===== src/rtl/conv_act_sequencer.sv =====
// Activation sequencer for one binarised conv layer: handshakes input pixels, sweeps the
// output-channel fold per pixel, gates maxpool strobes on window validity and flushes at frame end.
module conv_act_sequencer #(
    parameter int ch_in  = 64,
    parameter int w_in   = 32,
    parameter int pad    = 1,
    parameter int fold   = 1,
    parameter int fold_w = fold > 1 ? $clog2(fold) : 1,
    parameter int n_pix  = w_in * w_in,
    parameter int D      = pad * w_in + pad
) (
    input  logic              clk,
    input  logic              reset,
    input  logic [ch_in-1:0]  in_act,
    input  logic              in_valid,
    output logic              in_ready,
    output logic [ch_in-1:0]  stream_act,
    output logic              stream_act_en,
    output logic [fold_w-1:0] fold_add,
    output logic              stream_maxpool_en,
    output logic              busy,
    output logic              frame_done
);

    localparam int unsigned cnt_w = $clog2(n_pix + D + 1);
    localparam logic [cnt_w-1:0]  n_pix_c   = cnt_w'(n_pix);
    localparam logic [cnt_w-1:0]  lag_c     = cnt_w'(D);
    localparam logic [fold_w-1:0] fold_last = fold_w'(fold - 1);

    typedef enum logic [2:0] {
        IDLE,
        LOAD,
        SWEEP,
        COMMIT,
        FLUSH_LOAD
    } state_t;

    state_t             state, state_nxt;
    logic [cnt_w-1:0]   pix_cnt, pix_cnt_nxt;
    logic [cnt_w-1:0]   out_cnt, out_cnt_nxt;
    logic [fold_w-1:0]  fold_cnt, fold_cnt_nxt;
    logic [ch_in-1:0]   stream_act_nxt;
    logic               stream_act_en_nxt;
    logic [fold_w-1:0]  fold_add_nxt;
    logic               maxpool_nxt;
    logic               done_nxt;
    logic               busy_nxt;
    logic               in_ready_nxt;

    // Next-state and next-output logic; every output is the registered image of these values.
    always_comb begin
        state_nxt      = state;
        pix_cnt_nxt    = pix_cnt;
        out_cnt_nxt    = out_cnt;
        fold_cnt_nxt   = fold_cnt;
        stream_act_nxt = stream_act;
        maxpool_nxt    = 1'b0;
        done_nxt       = 1'b0;

        case (state)
            IDLE: begin
                if (in_valid && in_ready) begin
                    stream_act_nxt = in_act;
                    state_nxt      = LOAD;
                end
            end
            LOAD, FLUSH_LOAD: begin
                pix_cnt_nxt  = pix_cnt + cnt_w'(1);
                fold_cnt_nxt = '0;
                state_nxt    = SWEEP;
            end
            SWEEP: begin
                if (fold_cnt == fold_last) begin
                    state_nxt = COMMIT;
                    // Window is valid once the loaded pixel index reaches the centre lag.
                    if (pix_cnt > lag_c) begin
                        out_cnt_nxt = out_cnt + cnt_w'(1);
                        maxpool_nxt = 1'b1;
                        done_nxt    = (out_cnt + cnt_w'(1)) == n_pix_c;
                    end
                end else begin
                    fold_cnt_nxt = fold_cnt + fold_w'(1);
                end
            end
            COMMIT: begin
                if (frame_done) begin
                    pix_cnt_nxt = '0;
                    out_cnt_nxt = '0;
                    state_nxt   = IDLE;
                end else if (pix_cnt >= n_pix_c) begin
                    stream_act_nxt = '0;
                    state_nxt      = FLUSH_LOAD;
                end else begin
                    state_nxt = IDLE;
                end
            end
            default: begin
                state_nxt = IDLE;
            end
        endcase

        stream_act_en_nxt = (state_nxt == LOAD) || (state_nxt == FLUSH_LOAD);
        fold_add_nxt      = (state_nxt == SWEEP) ? fold_cnt_nxt : '0;
        busy_nxt          = state_nxt != IDLE;
        in_ready_nxt      = state_nxt == IDLE;
    end

    // State and counter registers.
    always_ff @(posedge clk) begin
        if (reset) begin
            state    <= IDLE;
            pix_cnt  <= '0;
            out_cnt  <= '0;
            fold_cnt <= '0;
        end else begin
            state    <= state_nxt;
            pix_cnt  <= pix_cnt_nxt;
            out_cnt  <= out_cnt_nxt;
            fold_cnt <= fold_cnt_nxt;
        end
    end

    // Output registers.
    always_ff @(posedge clk) begin
        if (reset) begin
            stream_act        <= '0;
            stream_act_en     <= 1'b0;
            fold_add          <= '0;
            stream_maxpool_en <= 1'b0;
            frame_done        <= 1'b0;
            busy              <= 1'b0;
            in_ready          <= 1'b0;
        end else begin
            stream_act        <= stream_act_nxt;
            stream_act_en     <= stream_act_en_nxt;
            fold_add          <= fold_add_nxt;
            stream_maxpool_en <= maxpool_nxt;
            frame_done        <= done_nxt;
            busy              <= busy_nxt;
            in_ready          <= in_ready_nxt;
        end
    end

endmodule

===== config.mk =====
export PLATFORM = ihp-sg13g2
export DESIGN_NAME = conv_act_sequencer
export DESIGN_NICKNAME = d
export VERILOG_FILES = /design/src/rtl/conv_act_sequencer.sv
export SDC_FILE = /design/constraint.sdc
export NUM_CORES = 1
export LEC_CHECK = 0
export BUFFER_PORTS_ARGS = -buffer_cell sg13g2_buf_2
export CORE_ASPECT_RATIO = 1.75
export CORE_MARGIN = 30
export CORE_UTILIZATION = 53
export CTS_BUF_LIST = sg13g2_buf_16
export DETAILED_ROUTE_END_ITERATION = 6
export GPL_TIMING_DRIVEN = 0
export PLACE_DENSITY_LB_ADDON = 0.08
export SLEW_MARGIN = 20
export SYNTH_ARGS = -nofsm -noshare
export SYNTH_HDL_FRONTEND = slang
export SYNTH_SLANG_ARGS = --single-unit

===== constraint.sdc =====
create_clock -name clk -period 1.45 [get_ports clk]
set_clock_uncertainty 0.1 [all_clocks]
set_input_delay 0.0725 -clock clk [delete_from_list [all_inputs] [get_ports clk]]
set_output_delay 0.0725 -clock clk [all_outputs]
set_load 0.05 [all_outputs]

==> results.json, run 1 <==
{
  "dieHeight_um": 223,
  "clk_pin_slew_ns": 0.03,
  "dpl_cell_area_um2": 10100,
  "placed_cells": 668,
  "drv_cap": 0,
  "grtUsagemetal3_pct": 11.0,
  "ys_types": 33,
  "syn_inst": 413,
  "stdcell_count": 772,
  "row_count": 43,
  "nWellTaps": 0,
  "grt-busiest-layer": "Metal2",
  "worstRegToRegCells": 11,
  "status": "finished, violations left",
  "rsz0062_at_grt": "yes",
  "yosysTopAreaCellShare_pct": 58.4,
  "reg2reg_from": "state[0]$_SDFF_PP0_",
  "die_w_um": 153,
  "routedWlPerCell_um": 29.4,
  "p_leak_nw": 301,
  "slowest_stage": "dfrbpq_2",
  "ir_worst_vdd_mv": 12.0,
  "synth_compound_area_share_pct": 14.0,
  "ys_seq_area_share_pct": 58.4,
  "place_congestion": 0.589,
  "grtUsageTotal_pct": 8.69,
  "drive_gt1_share_pct": 28.0,
  "num_io_pins": 137,
  "grt_util_metal2_pct": 25.6,
  "htreeDepth": 4,
  "finish.net_count": 841,
  "worstMarginPinSlew_ns": 0.254,
  "path_cells": "buf_16 -> buf_16 -> nor2_2 -> and4_1 -> nor3_2 -> buf_8 -> buf_16 -> buf_16 -> buf_4 -> a22oi_1 -> inv_1",
  "synth_comb_area_leader": "buffers and inverters",
  "num_vias": 4245,
  "diodes": 0,
  "grt_pass1_vias": 4054,
  "required_ns": 1.44,
  "synthMuxAreaShare_pct": 0.451,
  "reg2reg_setup_slack_ns": -0.02,
  "p_sw_share_pct": 19.0,
  "synth_top_area_cell": "dfrbpq_1",
  "final_cell_area_um2": 12600,
  "syn_area_um2": 8050,
  "power_density_nw_per_um2": 587,
  "min_path_cells": 5,
  "min_from": "reset",
  "slew-limit-headroom_pct": 89.9,
  "cp_top_family": "buffers and inverters",
  "io_buffers": 136,
  "fmax_mhz": 682,
  "r2r_end": "stream_act[23]$_SDFFE_PP0P_",
  "drt-initial-drc-count": 271,
  "pwr-share-clk_pct": 33.4,
  "drt-total-wl_um": 22700,
  "utilization_pct": 83.7,
  "p_seq_share_pct": 52.0,
  "cp_data_arrival_time_ns": 1.46,
  "whs_ns": 0.121,
  "start_util_pct": 53.5,
  "cts_made_buffers": 17,
  "dieArea_um2": 34200,
  "combPwrFrac_pct": 14.6,
  "synth_xor_area_share_pct": 0.721,
  "grt_overflow": 0,
  "avgViaCountPerCell": 5.50,
  "synth.top_cells.by_count": "96 x dfrbpq_1, 72 x inv_1, 65 x a22oi_1",
  "ys_ff_latch": 96,
  "hold_end": "out_cnt[3]$_SDFFE_PP0P_",
  "yosysMostFrequentCell": "dfrbpq_1",
  "synthTopCellsByArea": "dfrbpq_1 58%, a22oi_1 8.8%, buf_16 7.3%",
  "cts_sinks": 96,
  "fin_crit_sh_pct": 101,
  "grtUsagemetal4_pct": 0.136,
  "synthSimpleGateAreaFrac_pct": 11.8,
  "syn_area_per_cell_um2": 19.5,
  "power.internal_mw": 5.99,
  "firstDrtPassIters": 4,
  "period_minus_slack_ns": 1.47,
  "ctsLongestPathBuffers": 2,
  "critical_path.max_stage_delay_ns": 0.20,
  "hp-class": "in2reg",
  "synth_flop_cell": "dfrbpq_1",
  "maxSlewViolCount": 0,
  "critPathBufInv": 7,
  "insertion_delay_ns": 0.21,
  "drv_fanout": 1,
  "critPathLaunchType": "register",
  "path_class": "reg2reg",
  "end_kind": "register",
  "place_hpwl_um": 15200,
  "p_switching_mw": 1.41,
  "core-area_um2": 15100,
  "finalHoldViolCount": 0,
  "fin_tns_setup_ns": -0.0160,
  "grt_max_degree": 17,
  "area_growth_pct": 56.6,
  "tritoncts": "done",
  "dp_slack_ns": -0.715,
  "violations": "max-fanout violations, negative setup slack",
  "cp_common_cell": "buf_16",
  "drc": 0,
  "antenna_found_initial": 0,
  "yosysWarnings": 1,
  "worst_slack_ns": -0.0160,
  "grt_pass1_wl_um": 31800,
  "critPathMaxFanout": 8,
  "p_total_mw": 7.40,
  "cts_root_buffer": "buf_16",
  "ant_nets": 0,
  "report.final.setup_viol": 1
}
## how the worst max path moves through the flow
| stage | from | endpoint | slack [ns] | depth (start not counted) |
|---|---|---|---|---|
| 2_1_floorplan | in_ready$_SDFF_PP0_ | stream_act[0]$_SDFFE_PP0P_ | 0.28 | 6 |
| 3_3_place_gp | state[0]$_SDFF_PP0_ | stream_act[63]$_SDFFE_PP0P_ | 0.17 | 8 |
| 3_5_place_dp | state[0]$_SDFF_PP0_ | stream_act[1]$_SDFFE_PP0P_ | -0.71 | 11 |
| 4_1_cts | state[0]$_SDFF_PP0_ | stream_act[24]$_SDFFE_PP0P_ | 0.003 | 11 |
| 5_1_grt | state[0]$_SDFF_PP0_ | stream_act[23]$_SDFFE_PP0P_ | -0.09 | 11 |
| 6_report | state[0]$_SDFF_PP0_ | stream_act[23]$_SDFFE_PP0P_ | -0.02 | 11 |
## tightest hold or removal path, delay by kind of cell
kind	cells	cell delay, ns
AOI/OAI and AO/OA	2	0.10
buffers and inverters	2	0.16
and+or+nand+nor	1	0.06
## registers in the layout, summed over array words and instances, names as in the netlist
name,cells
stream_maxpool_en,1
frame_done,1
busy,1
in_ready,1
pix_cnt,11
state,3
fold_cnt,1
out_cnt,11
stream_act_en,1
fold_add,1
stream_act,64
## repair_timing
| item | 4_1_cts | 5_1_grt |
|---|---|---|
| resized for setup | 35 | 34 |
| hold endpoints to repair | 65 | 0 |
| endpoints found under the setup margin | 85 | 62 |
| pin swaps | 4 | 48 |
| hold buffers | 65 | 0 |
| setup buffers | 11 | 12 |
## area by class of cell
| class | count | area (um^2) |
|---|---|---|
| Buffer | 25 | 755 |
| Fill cell | 471 | 2450 |
| Timing Repair Buffer | 248 | 3050 |
| Sequential cell | 96 | 4710 |
| Multi-Input combinational cell | 217 | 2230 |
| Tie cell | 97 | 704 |
| Inverter | 72 | 392 |
| Clock buffer | 17 | 771 |
## routing by layer
metal / routed length, um / up-vias
Metal1: - / 2096
Metal2: 13500 / 1996
Metal3: 8210 / 153
Metal4: 930 / 0
Metal5: 0 / -
## cell usage in the layout, fill, tap and decap left out, types with 4 or more instances in the layout
cell type	Yosys	routed
o21ai_1	11	11
nor3_2	4	4
a22oi_1	65	65
dlygate4sd3_1	0	65
buf_2	5	146
buf_16	13	39
nor3_1	8	8
buf_4	3	11
and2_1	4	4
inv_1	72	72
tiehi	1	96
nand2_1	22	20
a21o_1	12	12
nand3_1	7	7
nand3b_1	4	4
dfrbpq_1	96	94
nor2_1	23	22
nor2b_1	4	4
buf_1	2	26
a21oi_1	19	16
nand2b_1	12	12
## power groups by stage
stage	clock (mW)	sequential [mW]	combinational, mW
final	2.47	3.85	1.08
after global routing	2.59	3.86	1.13
after CTS	2.50	3.84	0.971
after detailed placement	0	3.87	0.824
after global placement	0	3.86	0.779
after floorplan	0	4.08	0.327
## kinds of logic after synthesis
logic type                Yosys count
other                               2
AOI/OAI and AO/OA                 107
and+or+nand+nor                   104
xor gates and xnor gates            4
buffers and inverters              98
muxes                               2
DFF                                96
No activity file was read; power rests on OpenSTA's default activity.
==> inputs of run 2 (changes only) <==
--- a/config.mk
+++ b/config.mk
@@ -12,7 +12,8 @@
 export CTS_BUF_LIST = sg13g2_buf_16
 export DETAILED_ROUTE_END_ITERATION = 6
 export GPL_TIMING_DRIVEN = 0
-export PLACE_DENSITY_LB_ADDON = 0.08
+export HOLD_SLACK_MARGIN = 0.05
+export PLACE_DENSITY = 0.9
 export SLEW_MARGIN = 20
 export SYNTH_ARGS = -nofsm -noshare
 export SYNTH_HDL_FRONTEND = slang
==> results.json, run 2 (synthesized netlist as in run 1, its figures left out) <==
{
  "htreeDepth": 4,
  "stdcell_count": 785,
  "worstRegToRegCells": 15,
  "pwr-share-clk_pct": 33.3,
  "grt_overflow": 0,
  "ant_nets": 0,
  "power.internal_mw": 6.00,
  "dpl_cell_area_um2": 10100,
  "clk_pin_slew_ns": 0.02,
  "metal4_length_um": 1880,
  "period_minus_slack_ns": 1.53,
  "p_total_mw": 7.43,
  "fin_crit_sh_pct": 106,
  "maxSlewViolCount": 0,
  "num_io_pins": 137,
  "cts_made_buffers": 17,
  "ctsLongestPathBuffers": 2,
  "grt_pass1_vias": 4183,
  "cp-startpoint": "state[0]$_SDFF_PP0_",
  "power_density_nw_per_um2": 582,
  "layout_commonest_cell": "buf_2",
  "routedWlPerCell_um": 31.1,
  "die_w_um": 153,
  "place_hpwl_um": 15600,
  "placed_cells": 668,
  "critPathLaunchType": "register",
  "largest_register_ffs": 64,
  "tritoncts": "done",
  "cts_root_buffer": "buf_16",
  "end_kind": "register",
  "io_buffers": 136,
  "drt-initial-drc-count": 452,
  "worst-path-stages": 15,
  "required_ns": 1.45,
  "core-area_um2": 15100,
  "utilization_pct": 84.7,
  "report.final.setup_viol": 12,
  "ir_worst_vdd_mv": 4.48,
  "status": "finished, violations left",
  "num_vias": 4551,
  "dieHeight_um": 223,
  "violations": "max-fanout violations, negative setup slack",
  "min_path_cells": 5,
  "area_growth_pct": 58.5,
  "grt_pass1_wl_um": 33300,
  "cp_top_family": "buffers and inverters",
  "start_util_pct": 53.5,
  "critical_path.max_stage_delay_ns": 0.20,
  "layout_common_cells": "146 x buf_2, 96 x tiehi, 93 x dfrbpq_1",
  "slowest_stage": "dfrbpq_2",
  "wl_metal2_um": 13400,
  "p_switching_mw": 1.43,
  "drc": 0,
  "place_congestion": 0.598,
  "reg2reg_from": "state[0]$_SDFF_PP0_",
  "drv_fanout": 1,
  "worstMarginPinSlew_ns": 0.235,
  "critPathMaxFanout": 7,
  "final_cell_area_um2": 12800,
  "grt_max_degree": 17,
  "insertion_delay_ns": 0.21,
  "hp-class": "in2reg",
  "drt-total-wl_um": 24400,
  "finalHoldViolCount": 0,
  "critPathBufInv": 11,
  "avgViaCountPerCell": 5.80,
  "p_seq_share_pct": 51.8,
  "rsz0062_at_grt": "yes",
  "finish.net_count": 854,
  "slew-limit-headroom_pct": 90.6,
  "dieArea_um2": 34200,
  "cp_data_arrival_time_ns": 1.53,
  "min_from": "reset",
  "grtUsageTotal_pct": 9.11,
  "cp_common_cell": "buf_1",
  "drive_gt1_share_pct": 28.3,
  "combPwrFrac_pct": 14.9,
  "p_sw_share_pct": 19.3,
  "row_count": 43,
  "worst_slack_ns": -0.0828,
  "cts_sinks": 96,
  "path_cells": "buf_16 -> buf_16 -> nor2_2 -> buf_1 -> buf_1 -> buf_1 -> buf_1 -> buf_1 -> buf_1 -> buf_1 -> buf_1 -> buf_2 -> nand2_2 -> a21oi_1 -> or2_1",
  "max_flop_register": "stream_act",
  "firstDrtPassIters": 4,
  "fmax_mhz": 652,
  "nWellTaps": 0,
  "p_leak_nw": 298,
  "diodes": 0,
  "antenna_found_initial": 0,
  "path_class": "reg2reg",
  "wl_metal3_um": 9130,
  "reg_top3": "stream_act (64), out_cnt (11), pix_cnt (11)",
  "drv_cap": 0
}
## run 2: area by class of cell
| class | instances | area, um^2 |
|---|---|---|
| fill | 430 | 2300 |
| inverter | 72 | 394 |
| tie | 97 | 704 |
| clock buffer | 17 | 771 |
| multi-input combinational | 217 | 2240 |
| sequential | 96 | 4710 |
| timing repair buffer | 262 | 3220 |
| buffer | 24 | 731 |
## run 2: per-stage QoR
stage	setup TNS (ns)	hold WS [ns]	setup WS [ns]
floorplan	0	0.0833	0.277
global placement	0	0.149	0.189
detailed placement	-44.89	0.153	-0.769
CTS	0	0.0921	0.0000877
global route	-2.60	0.124	-0.142
finish	-0.317	0.116	-0.0828
## run 2: per-layer routing
| metal | up-vias | GRT usage, % | part of all wire, % |
|---|---|---|---|
| Metal5 | - | 0 | 0.025 |
| Metal1 | 2122 | - | - |
| Metal2 | 2170 | 25.7 | 55 |
| Metal4 | 4 | 0.584 | 7.7 |
| Metal3 | 255 | 12.0 | 37 |
## run 2: worst min-delay path, delay by kind of cell
family                 cells  cell delay (ns)
buffers and inverters      2             0.15
AOI/OAI and AO/OA          2             0.10
and+or+nand+nor            1             0.07
## run 2: power by group through the flow
| stage | clock (mW) | combinational, mW | sequential (mW) |
|---|---|---|---|
| final | 2.47 | 1.11 | 3.85 |
| after global routing | 2.58 | 1.16 | 3.86 |
| after CTS | 2.48 | 0.980 | 3.84 |
| after detailed placement | 0 | 0.829 | 3.87 |
| after global placement | 0 | 0.774 | 3.86 |
| after floorplan | 0 | 0.327 | 4.08 |
## run 2: final timing paths
path / endpoint / slack (ns)
max: busy$_SDFF_PP0_ / -0.08
min: out_cnt[1]$_SDFFE_PP0P_ / 0.12
min reg2reg: stream_act[19]$_SDFFE_PP0P_ / 0.22
max reg2reg: busy$_SDFF_PP0_ / -0.08
## run 2: what timing repair did
item / 4_1_cts / 5_1_grt
cloned: 0 / 0
endpoints found under the setup margin: 81 / 74
setup buffers: 10 / 30
hold buffers: 65 / 0
pin swaps: 9 / 56
hold endpoints to repair: 65 / 0
gates resized for setup: 46 / 34
